<file path="src/rtl/fetch_unit_pkg.sv">
// Shared pipeline definitions used by the fetch stage: state encoding,
// opcode constants and default datapath widths.
package fetch_unit_pkg;

  localparam int WIDTH_DEF   = 16;
  localparam int ADDR_W_DEF  = 16;
  localparam int IMM_BIT_DEF = 0;

  // Opcodes live in the top five bits of the instruction word.
  localparam int              OPC_W   = 5;
  localparam logic [OPC_W-1:0] OPC_HLT = 5'b00001;

  typedef enum logic [1:0] {
    ST_BOOT,
    ST_FETCH,
    ST_FETCH_IMM,
    ST_HALTED
  } fetch_state_e;

endpackage

</file>
<file path="src/rtl/fetch_unit_pc_register.sv">
// Program counter: synchronous reset, load, increment or hold, with the
// incremented value also exported so the fetch stage can report it.
module fetch_unit_pc_register
  import fetch_unit_pkg::*;
#(
  parameter int ADDR_W = ADDR_W_DEF
) (
  input  logic              clk,
  input  logic              reset,
  input  logic              load,
  input  logic [ADDR_W-1:0] load_val,
  input  logic              inc,
  output logic [ADDR_W-1:0] pc,
  output logic [ADDR_W-1:0] pc_plus1
);

  // Modulo 2^ADDR_W: the all-ones address wraps silently to zero.
  assign pc_plus1 = pc + ADDR_W'(1);

  // PC update: reset beats load, load beats increment, otherwise hold.
  always_ff @(posedge clk) begin
    if (reset) begin
      pc <= '0;
    end else if (load) begin
      pc <= load_val;
    end else if (inc) begin
      pc <= pc_plus1;
    end
  end

endmodule

</file>
<file path="src/rtl/fetch_unit.sv">
// Instruction-fetch stage: boots the PC from memory, assembles optional
// two-word instructions, honours redirect/stall and freezes on HLT.
module fetch_unit
  import fetch_unit_pkg::*;
#(
  parameter int               WIDTH      = WIDTH_DEF,
  parameter int               ADDR_W     = ADDR_W_DEF,
  parameter logic [ADDR_W-1:0] BOOT_ADDR = '0,
  parameter int               IMM_BIT    = IMM_BIT_DEF,
  parameter logic [OPC_W-1:0] HLT_OPCODE = OPC_HLT
) (
  input  logic              clk,
  input  logic              reset,
  output logic [ADDR_W-1:0] imem_addr,
  input  logic [WIDTH-1:0]  imem_data,
  input  logic              stall,
  input  logic              redirect_en,
  input  logic [ADDR_W-1:0] redirect_pc,
  output logic [WIDTH-1:0]  instr_out,
  output logic [WIDTH-1:0]  imm_out,
  output logic [ADDR_W-1:0] pc_next_out,
  output logic              valid_out,
  output logic              halted
);

  fetch_state_e      state_q, state_d;
  logic [ADDR_W-1:0] pc_q, pc_plus1;
  logic              pc_load, pc_inc;
  logic [ADDR_W-1:0] pc_load_val;

  // First word of a two-word instruction, held while the immediate is read.
  logic [WIDTH-1:0]  instr_lat_p0, instr_lat_d;

  logic [WIDTH-1:0]  instr_d, imm_d;
  logic [ADDR_W-1:0] pc_next_d;
  logic              valid_d, halted_d;
  logic              is_imm, is_hlt;

  assign is_imm = imem_data[IMM_BIT];
  assign is_hlt = (imem_data[WIDTH-1 -: OPC_W] == HLT_OPCODE);

  fetch_unit_pc_register #(
    .ADDR_W (ADDR_W)
  ) u_pc (
    .clk      (clk),
    .reset    (reset),
    .load     (pc_load),
    .load_val (pc_load_val),
    .inc      (pc_inc),
    .pc       (pc_q),
    .pc_plus1 (pc_plus1)
  );

  // Next-state, PC control and next output values; anything not written
  // below holds, which is what a stall relies on.
  always_comb begin
    state_d     = state_q;
    pc_load     = 1'b0;
    pc_load_val = redirect_pc;
    pc_inc      = 1'b0;
    instr_lat_d = instr_lat_p0;
    instr_d     = instr_out;
    imm_d       = imm_out;
    pc_next_d   = pc_next_out;
    valid_d     = valid_out;
    halted_d    = halted;
    imem_addr   = pc_q;

    case (state_q)
      ST_BOOT: begin
        imem_addr   = BOOT_ADDR;
        pc_load     = 1'b1;
        pc_load_val = ADDR_W'(imem_data);
        valid_d     = 1'b0;
        state_d     = ST_FETCH;
      end

      ST_FETCH: begin
        if (redirect_en) begin
          pc_load = 1'b1;
          valid_d = 1'b0;
        end else if (!stall) begin
          pc_inc      = 1'b1;
          instr_lat_d = imem_data;
          if (is_imm) begin
            valid_d = 1'b0;
            state_d = ST_FETCH_IMM;
          end else begin
            instr_d   = imem_data;
            imm_d     = '0;
            pc_next_d = pc_plus1;
            valid_d   = 1'b1;
            if (is_hlt) begin
              state_d = ST_HALTED;
            end
          end
        end
      end

      ST_FETCH_IMM: begin
        if (redirect_en) begin
          // Drops the half-assembled instruction.
          pc_load = 1'b1;
          valid_d = 1'b0;
          state_d = ST_FETCH;
        end else if (!stall) begin
          pc_inc    = 1'b1;
          instr_d   = instr_lat_p0;
          imm_d     = imem_data;
          pc_next_d = pc_plus1;
          valid_d   = 1'b1;
          state_d   = ST_FETCH;
        end
      end

      ST_HALTED: begin
        valid_d  = 1'b0;
        halted_d = 1'b1;
      end

      default: begin
        state_d = ST_BOOT;
      end
    endcase
  end

  // State, latch and registered outputs; reset clears all of them.
  always_ff @(posedge clk) begin
    if (reset) begin
      state_q      <= ST_BOOT;
      instr_lat_p0 <= '0;
      instr_out    <= '0;
      imm_out      <= '0;
      pc_next_out  <= '0;
      valid_out    <= 1'b0;
      halted       <= 1'b0;
    end else begin
      state_q      <= state_d;
      instr_lat_p0 <= instr_lat_d;
      instr_out    <= instr_d;
      imm_out      <= imm_d;
      pc_next_out  <= pc_next_d;
      valid_out    <= valid_d;
      halted       <= halted_d;
    end
  end

endmodule

</file>
<file path="config.mk">
export PLATFORM = asap7
export DESIGN_NAME = fetch_unit
export DESIGN_NICKNAME = d
export VERILOG_FILES = /design/src/rtl/fetch_unit_pkg.sv /design/src/rtl/fetch_unit_pc_register.sv /design/src/rtl/fetch_unit.sv
export SDC_FILE = /design/constraint.sdc
export NUM_CORES = 1
export LEC_CHECK = 0
export BUFFER_PORTS_ARGS = -buffer_cell BUFx2_ASAP7_75t_R
export CAP_MARGIN = 20
export CORE_ASPECT_RATIO = 0.5
export CORE_MARGIN = 1
export CORE_UTILIZATION = 30
export CORNER = TC
export DETAILED_ROUTE_END_ITERATION = 16
export PLACE_DENSITY_LB_ADDON = 0.1
export SLEW_MARGIN = 20
export SYNTH_ARGS = -nofsm -noshare
export SYNTH_HDL_FRONTEND = slang
export SYNTH_SLANG_ARGS = --single-unit
</file>
<file path="constraint.sdc">
# times in ps, capacitances in fF
create_clock -name clk -period 265 [get_ports clk]
set_clock_uncertainty 15 [all_clocks]
set_input_delay 13.25 -clock clk [delete_from_list [all_inputs] [get_ports clk]]
set_output_delay 13.25 -clock clk [all_outputs]
set_load 3 [all_outputs]
</file>
==> results of run 1 <==
registers in the layout (all words and copies together), names as in the netlist:
signal	cells
imm_out	16
instr_lat_p0	16
instr_out	16
pc_next_out	16
u_pc.pc	16
state_q	2
halted	1
valid_out	1
final timing paths:
check / from / end / slack (ps) / cells after the start
worst max-delay path: state_q[1]$_SDFFE_PP0P_ / pc_next_out[1]$_SDFFE_PP0P_ / -14 / 7
worst min-delay path: imem_data[15] / instr_lat_p0[15]$_SDFFE_PP0P_ / 4 / 4
worst max register to register: state_q[1]$_SDFFE_PP0P_ / pc_next_out[1]$_SDFFE_PP0P_ / -14 / 7
worst min register to register: instr_out[5]$_SDFFE_PP0P_ / instr_out[5]$_SDFFE_PP0P_ / 43 / 1
through the flow:
| stage | utilization, % | setup TNS (ps) | hold slack (ps) | instance area (um2) |
|---|---|---|---|---|
| after floorplan | - | -518.4 | 5.531 | 67.10 |
| after global placement | 36.48 | -35.30 | 35.86 | 78.41 |
| after detailed placement | 36.48 | -51.95 | 35.62 | 78.41 |
| after CTS | 41.50 | -269.8 | 0.04412 | 89.22 |
| after global routing | 42.65 | -812.3 | -0.1983 | 91.68 |
| final | 42.65 | -288.8 | 3.983 | 91.68 |
timing repair:
| action | in CTS | in global routing |
|---|---|---|
| resized for setup | 59 | 26 |
| hold buffers | 60 | 6 |
| setup endpoints to repair | 59 | 71 |
| cloned | 4 | 5 |
| pin swaps | 22 | 15 |
| setup buffers | 18 | 7 |
| endpoints found under the hold margin | 68 | 6 |
cells in the final DEF, fill, tap and decap left out, types with 8 or more instances in the layout:
cell type and n:
BUFx4 10, OR3x1 20, AND2x4 8, OA21x2 24, NOR2x1 24, DFFHQNx1 83
OR2x2 10, AND5x1 8, BUFx2 153, AOI21x1 10, AO21x1 42, NAND2x1 39
BUFx6f 39, OA211x2 50, INVx1 67, AND2x2 16, BUFx3 55, NOR2x2 11
AND3x1 18, AOI211x1 22
power by group:
group,total [W],switching [W],internal [W]
combinational,0.000231,0.000111,0.000120
clock,0.000296,0.000150,0.000146
sequential,0.000407,0.0000116,0.000396
total,0.000935,0.000272,0.000663
per-layer routing:
layer	vias to the layer above	share of wire, %	track usage (%)
M6	0	0	0
M5	0	4.4	2.460
M1	2249	-	-
M7	-	0	0
M3	263	45	15.53
M2	3086	44	18.61
M4	92	6.0	2.567
critical path, cell delays in order, from the launching register on:
cell      delay (ps)
DFFHQNx1          62
BUFx3             25
INVx3             10
OR3x1             32
AO21x2            42
BUFx6f            29
OR2x2             24
OA211x2           35
kinds of logic (layout without fill, tap and decap cells):
group	Yosys count	count (layout)	synth area share, %
buf+inv	113	337	9.883
compound gates	157	157	27.38
xor+xnor	8	8	2.030
simple gates	170	171	23.25
flops	84	84	37.06
fa+ha+maj	2	2	0.3971
final cells by class:
class / instances / area share (%)
Clock buffer: 11 / 1.956
Clock inverter: 4 / 0.4771
Inverter: 69 / 3.340
Multi-Input combinational cell: 338 / 39.98
Sequential cell: 84 / 26.73
Tap cell: 76 / 2.417
Timing Repair Buffer: 253 / 25.10
==> results.sh, run 1 <==
export IMPL_status="finished, violations left"
export IMPL_violations="setup timing"
export IMPL_grt_pass1_wl_mm=2.816
export IMPL_yosysTopAreaCell="DFFHQNx1"
export IMPL_period_minus_slack_ps=279.1
export IMPL_via_per_inst=6.814
export IMPL_ant_nets=0
export IMPL_drive_above_1_share_pct=53.89
export IMPL_wirelength_mm=1.941
export IMPL_die_h_um=12.50
export IMPL_yosysSeqAreaShare_pct=37.06
export IMPL_synth_cell_types=33
export IMPL_rsz0062_at_grt="yes"
export IMPL_post_route_drc_count=0
export IMPL_p_per_area_nw_per_um2=10200
export IMPL_pre_cts_slack_ps=-10.62
export IMPL_ys_flop_type="DFFHQNx1"
export IMPL_routabilityCongestion=0.5571
export IMPL_tightest_slew_ps=109.7
export IMPL_synthToLayoutAreaGrowth_pct=38.72
export IMPL_io_buffers=101
export IMPL_fillers=1145
export IMPL_leakage_nw=96.84
export IMPL_grt_max_degree=44
export IMPL_power_w=0.0009349
export IMPL_hpwl_mm=1.314
export IMPL_antennaDiodeCount=0
export IMPL_io_pins=102
export IMPL_fin_nets=791
export IMPL_syn_area_um2=66.09
export IMPL_drv_cap=0
export IMPL_num_rows=38
export IMPL_arrival_ps=329
export IMPL_clk_latency_ps=68
export IMPL_grt_pass1_vias=5298
export IMPL_track_usage_pct=8.040
export IMPL_dpl_cell_count=721
export IMPL_synth_cells=534
export IMPL_drt_iter0_drc=104
export IMPL_core_area_um2=215.0
export IMPL_cts_max_level=3
export IMPL_wirelength_m2_um=859
export IMPL_num_vias=5690
export IMPL_slew_headroom_pct=65.73
export IMPL_vdd_ir_drop_worst_uv=2940
export IMPL_wl_m4_um=116
export IMPL_wl_m3_um=879
export IMPL_dr_pass1_iters=4
export IMPL_critPathMaxFanout=5
export IMPL_seq_area_um2=24.51
export IMPL_slew_violations=0
export IMPL_setup_ws_ps=-14.15
export IMPL_ys_async_sr_fraction_pct=0
export IMPL_cts_buffer_depth=2
export IMPL_multi_input_area_um2=36.65
export IMPL_cts_tree="done"
export IMPL_syn_avg_cell_area_um2=0.1238
export IMPL_grt_ovfl_total=0
export IMPL_crit_required_ps=314
export IMPL_max_freq_ghz=3.582
export IMPL_crit_type="register to register"
export IMPL_critPathLaunchType="register"
export IMPL_ys_ff_latch=84
export IMPL_hold_path_class="input port to register"
export IMPL_finalSetupViolCount=47
export IMPL_synth_top_area_share_pct=37.06
export IMPL_ys_warnings_count=1
export IMPL_hold_viol_final=0
export IMPL_end_kind="register"
export IMPL_post_route_period_util_pct=105.3
export IMPL_synth_area_top_cells="DFFHQNx1, OA211x2, AO21x1"
export IMPL_start_util_pct=30.74
export IMPL_synth_fp_nets=570
export IMPL_numCtsBuffers=9
export IMPL_wl_per_cell_um=2.325
export IMPL_clkSinkCount=84
export IMPL_root_buffer="BUFx4"
export IMPL_synthTopCellsByCount="DFFHQNx1, INVx1, OA211x2"
export IMPL_fin_cells=835
export IMPL_die_w_um=22.99
export IMPL_die_area_um2=287.3
export IMPL_path_clk_slew_ps=30
export IMPL_yosysMostFrequentCell="DFFHQNx1"
(Power assumes the default switching activity.)
==> run 2, diff against run 1 <==
--- a/config.mk
+++ b/config.mk
@@ -5,7 +5,7 @@
 export SDC_FILE = /design/constraint.sdc
 export NUM_CORES = 1
 export LEC_CHECK = 0
-export BUFFER_PORTS_ARGS = -buffer_cell BUFx2_ASAP7_75t_R
+export BUFFER_PORTS_ARGS = -buffer_cell BUFx4_ASAP7_75t_R
 export CAP_MARGIN = 20
 export CORE_ASPECT_RATIO = 0.5
 export CORE_MARGIN = 1
==> constraint.sdc (replaced) <==
# times in ps, capacitances in fF
create_clock -name clk -period 327 [get_ports clk]
set_clock_uncertainty 15 [all_clocks]
set_input_delay 16.35 -clock clk [delete_from_list [all_inputs] [get_ports clk]]
set_output_delay 16.35 -clock clk [all_outputs]
set_load 3 [all_outputs]
==> run 2 against run 1 <==
The flow now finishes without violations; first-iteration DRC count up 46%; via count shrank 8.0%; sequential power down 18%; hold slack improved by 1.4 ps; register-to-register slack improved by 35 ps; global-route usage decreased by 0.34 points.
==> results.sh, run 2 (synthesized netlist as in run 1, its figures left out) <==
export IMPL_num_rows=38
export IMPL_drt_iter0_drc=152
export IMPL_layout_common_cells="BUFx4, DFFHQNx1, INVx1, OA211x2"
export IMPL_power_w=0.0007188
export IMPL_clkSinkCount=84
export IMPL_period_minus_slack_ps=309.3
export IMPL_path_clk_slew_ps=29
export IMPL_clk_latency_ps=66
export IMPL_post_dp_cell_area_um2=77.94
export IMPL_drive_above_1_share_pct=45.86
export IMPL_startpoint="state_q[1]$_SDFFE_PP0P_"
export IMPL_cts_max_level=3
export IMPL_crit_required_ps=296
export IMPL_hold_path_class="input port to register"
export IMPL_swShare_pct=28.35
export IMPL_synthToLayoutAreaGrowth_pct=25.88
export IMPL_post_route_drc_count=0
export IMPL_core_area_um2=215.0
export IMPL_die_area_um2=287.3
export IMPL_dr_pass1_iters=4
export IMPL_root_buffer="BUFx4"
export IMPL_finalSetupViolCount=0
export IMPL_tightest_slew_ps=172.6
export IMPL_power_internal_w=0.0005150
export IMPL_max_freq_ghz=3.234
export IMPL_track_usage_pct=7.705
export IMPL_cts_tree="done"
export IMPL_wl_per_cell_um=2.402
export IMPL_slew_headroom_pct=46.07
export IMPL_p_per_area_nw_per_um2=8640
export IMPL_setup_worst_path_end="imem_addr[6]"
export IMPL_critPathLaunchType="register"
export IMPL_dpl_cell_count=696
export IMPL_final_util_pct=38.70
export IMPL_numCtsBuffers=9
export IMPL_worstReg2RegStart="state_q[1]$_SDFFE_PP0P_"
export IMPL_p_sw_w=0.0002038
export IMPL_ant_nets=0
export IMPL_via_per_inst=6.964
export IMPL_routabilityCongestion=0.5631
export IMPL_io_pins=102
export IMPL_end_kind="output pin"
export IMPL_slew_violations=0
export IMPL_grt_max_degree=44
export IMPL_fin_cells=752
export IMPL_die_h_um=12.50
export IMPL_crit_type="register to output pin"
export IMPL_wirelength_mm=1.806
export IMPL_leakage_nw=82.39
export IMPL_die_w_um=22.99
export IMPL_finalSetupTns_ps=0
export IMPL_vdd_ir_drop_worst_uv=2319
export IMPL_antennaDiodeCount=0
export IMPL_hold_viol_final=0
export IMPL_post_route_period_util_pct=94.58
export IMPL_critPathMaxFanout=23
export IMPL_hpwl_mm=1.295
export IMPL_seqPwrFrac_pct=46.2
export IMPL_reg2reg_slack_ps=21
export IMPL_r2r_cells=6
export IMPL_r2r_end="pc_next_out[12]$_SDFFE_PP0P_"
export IMPL_grt_pass1_wl_mm=2.709
export IMPL_grt_pass1_vias=4931
export IMPL_fin_nets=707
export IMPL_fillers=1102
export IMPL_p_clk_share_pct=31.8
export IMPL_io_buffers=101
export IMPL_num_vias=5237
export IMPL_rsz0062_at_grt="no"
export IMPL_grt_ovfl_total=0
export IMPL_cts_buffer_depth=2
export IMPL_drv_cap=0
export IMPL_final_common_cell="BUFx4"
export IMPL_start_util_pct=30.74
export IMPL_arrival_ps=278
export IMPL_combPwrFrac_pct=22.0
export IMPL_status="finished clean"
export IMPL_fin_area_um2=83.19
-- run 2: layout make-up --
type	count	area [um2]	area share, %
inverters	69	3.018	3.628
clock buffers	13	1.837	2.208
clock inverters	3	0.2770	0.3330
repair buffers	170	16.13	19.38
well taps	76	2.216	2.664
multi-input cells	337	35.21	42.32
flip-flops and latches	84	24.51	29.46
-- run 2: metal layers --
layer / vias to the layer above / track usage (%) / wire [um]
M1: 2082 / - / -
M5: 0 / 2.209 / 80
M7: - / 0 / 0
M6: 0 / 0 / 0
M4: 93 / 2.486 / 109
M2: 2821 / 19.26 / 830
M3: 241 / 13.70 / 785
-- run 2: metrics by stage --
stage | setup WS, ps | hold slack (ps)
floorplan | 31.78 | 8.631
global placement | 20.38 | 40.44
detailed placement | 13.27 | 39.83
CTS | 3.516 | 1.017
global route | 3.351 | 1.766
finish | 17.74 | 5.425
-- run 2: worst min-delay path by stage --
stage | cells after the start | start | slack, ps | end
after floorplan | 2 | redirect_en | 9 | valid_out$_SDFFE_PP0P_
after global placement | 3 | redirect_en | 40 | valid_out$_SDFFE_PP0P_
after detailed placement | 3 | redirect_en | 40 | valid_out$_SDFFE_PP0P_
after CTS | 5 | redirect_pc[6] | 1 | u_pc.pc[6]$_SDFFE_PP0P_
after global routing | 4 | redirect_en | 2 | state_q[0]$_SDFFE_PP0P_
final | 5 | imem_data[9] | 5 | instr_out[9]$_SDFFE_PP0P_
-- run 2: repair_timing --
| action | 4_1_cts | 5_1_grt |
|---|---|---|
| hold endpoints to repair | 45 | 1 |
| endpoints found under the setup margin | 16 | 21 |
| setup buffers | 0 | 1 |
| hold buffers | 38 | 1 |
| gates resized for setup | 4 | 2 |
-- run 2: power by group through the flow --
stage,Clock (W),Combinational [W],Sequential (W)
floorplan,0,0.000104,0.000345
global placement,0,0.000150,0.000345
detailed placement,0,0.000150,0.000345
CTS,0.000232,0.000159,0.000332
global route,0.000243,0.000166,0.000333
finish,0.000229,0.000158,0.000332
-- run 2: worst max-delay path: stages (launching register included) --
cell and delay (ps):
DFFHQNx1 61, BUFx6f 33, NAND2x2 35, BUFx3 33, AND2x2 22, BUFx4 26
==> run 3, diff against run 2 <==
--- a/config.mk
+++ b/config.mk
@@ -12,7 +12,6 @@
 export CORE_UTILIZATION = 30
 export CORNER = TC
 export DETAILED_ROUTE_END_ITERATION = 16
-export PLACE_DENSITY_LB_ADDON = 0.1
 export SLEW_MARGIN = 20
 export SYNTH_ARGS = -nofsm -noshare
 export SYNTH_HDL_FRONTEND = slang
==> run 3 against run 2 <==
Via count increased by 2.2%; routed wire length down 5.6%; core utilization rose by 0.31 points; clock power hardly changed; sequential power about the same; fmax decreased by 1.4%; cell area rose by 0.81%; count of clock-buffer cells in the layout fell by 2; combinational power about the same; first-iteration DRC count down 2.6%; critical endpoint is now imem_addr[8].
==> results.sh, run 3 (synthesized netlist as in run 1, its figures left out) <==
export IMPL_start_util_pct=30.74
export IMPL_p_per_area_nw_per_um2=8561
export IMPL_fillers=1028
export IMPL_status="finished clean"
export IMPL_critPathLaunchType="register"
export IMPL_tightest_slew_ps=129.6
export IMPL_post_route_drc_count=0
export IMPL_num_vias=5350
export IMPL_wirelength_m2_um=680
export IMPL_fin_nets=711
export IMPL_cts_max_level=3
export IMPL_die_h_um=12.50
export IMPL_num_rows=38
export IMPL_grt_pass1_wl_mm=2.618
export IMPL_worstReg2RegStart="u_pc.pc[3]$_SDFFE_PP0P_"
export IMPL_wl_m3_um=797
export IMPL_startpoint="state_q[0]$_SDFFE_PP0P_"
export IMPL_ant_nets=0
export IMPL_track_usage_pct=7.304
export IMPL_drive_above_1_share_pct=45.88
export IMPL_pre_cts_slack_ps=14.13
export IMPL_layout_common_cells="BUFx4, DFFHQNx1, INVx1, OA211x2, BUFx2"
export IMPL_cts_buffer_depth=2
export IMPL_drt_iter0_drc=148
export IMPL_hold_path_class="input port to register"
export IMPL_grt_max_degree=36
export IMPL_max_freq_ghz=3.190
export IMPL_hold_viol_final=0
export IMPL_crit_required_ps=296
export IMPL_final_util_pct=39.01
export IMPL_min_from="reset"
export IMPL_hold_ws_ps=3.679
export IMPL_numCtsBuffers=9
export IMPL_crit_type="register to output pin"
export IMPL_wl_per_cell_um=2.255
export IMPL_drv_cap=0
export IMPL_slew_violations=0
export IMPL_grt_pass1_vias=5024
export IMPL_clk_latency_ps=67
export IMPL_vdd_ir_drop_worst_uv=3569
export IMPL_period_minus_slack_ps=313.5
export IMPL_setup_ws_ps=13.49
export IMPL_leakage_nw=82.76
export IMPL_slew_headroom_pct=59.50
export IMPL_grt_ovfl_total=0
export IMPL_routabilityCongestion=0.5556
export IMPL_dr_pass1_iters=4
export IMPL_r2r_end="u_pc.pc[15]$_SDFFE_PP0P_"
export IMPL_hpwl_mm=1.211
export IMPL_wirelength_mm=1.705
export IMPL_post_route_period_util_pct=95.88
export IMPL_path_clk_slew_ps=30
export IMPL_root_buffer="BUFx4"
export IMPL_rsz0062_at_grt="no"
export IMPL_arrival_ps=282
export IMPL_r2r_cells=5
export IMPL_core_area_um2=215.0
export IMPL_postCtsSetupRepairBufs=0
export IMPL_die_area_um2=287.3
export IMPL_reg2reg_slack_ps=19
export IMPL_final_common_cell="BUFx4"
export IMPL_end_kind="output pin"
export IMPL_hold_depth=5
export IMPL_highest_layer="M5"
export IMPL_io_buffers=101
export IMPL_cts_tree="done"
export IMPL_io_pins=102
export IMPL_die_w_um=22.99
export IMPL_wl_m4_um=139
export IMPL_via_per_inst=7.077
export IMPL_finalSetupViolCount=0
export IMPL_finalSetupTns_ps=0
export IMPL_worstHoldEndpoint="pc_next_out[15]$_SDFFE_PP0P_"
export IMPL_antennaDiodeCount=0
export IMPL_synthToLayoutAreaGrowth_pct=26.89
export IMPL_clkSinkCount=84
export IMPL_critPathMaxFanout=21
run 3: how the worst max path moves through the flow:
stage | to | slack, ps | cells past startpoint
floorplan | u_pc.pc[15]$_SDFFE_PP0P_ | 32 | 5
global placement | u_pc.pc[12]$_SDFFE_PP0P_ | 15 | 5
detailed placement | u_pc.pc[5]$_SDFFE_PP0P_ | 14 | 5
CTS | imem_addr[8] | 4 | 5
global route | imem_addr[8] | 3 | 5
finish | imem_addr[8] | 13 | 5
run 3: layer usage:
layer | vias up | GRT usage [%]
M7 | - | 0
M6 | 0 | 0
M5 | 0 | 2.607
M4 | 98 | 2.405
M3 | 329 | 14.18
M2 | 2833 | 16.45
M1 | 2090 | -
run 3: area by class of cell:
| cell class | instances | area (um2) | area share (%) |
|---|---|---|---|
| clock inverter | 5 | 0.9914 | 1.182 |
| timing repair buffer | 174 | 16.43 | 19.59 |
| clock buffer | 11 | 1.560 | 1.860 |
| tap | 76 | 2.216 | 2.643 |
| inverter | 69 | 3.018 | 3.599 |
| sequential | 84 | 24.49 | 29.21 |
| multi-input combinational | 337 | 35.15 | 41.92 |
run 3: report_power, final:
| part | switching [W] | total [W] | internal (W) |
|---|---|---|---|
| registers | 0.0000107 | 0.000331 | 0.000321 |
| logic | 0.0000772 | 0.000157 | 0.0000802 |
| clock network | 0.000125 | 0.000229 | 0.000104 |
| total | 0.000213 | 0.000718 | 0.000505 |
run 3: repair_timing:
| action | CTS | global route |
|---|---|---|
| resized for setup | 2 | 3 |
| hold buffers | 43 | 3 |
| endpoints found under the setup margin | 14 | 7 |
| gates cloned | 0 | 0 |
| hold endpoints to repair | 61 | 3 |
run 3: worst max-delay path, stage by stage, from the launching register on:
cell	delay, ps
DFFHQNx1	70
BUFx6f	35
NAND2x1	17
BUFx3	36
AND2x2	29
BUFx4	26
run 3: through the flow:
stage / instance area (um2) / instances / total power (W)
after global routing: 83.86 / 756 / 0.0007384
after floorplan: 66.09 / 534 / 0.0004490
after CTS: 83.60 / 753 / 0.0007201
final: 83.86 / 756 / 0.0007180
after global placement: 77.83 / 694 / 0.0004915
after detailed placement: 77.83 / 694 / 0.0004917
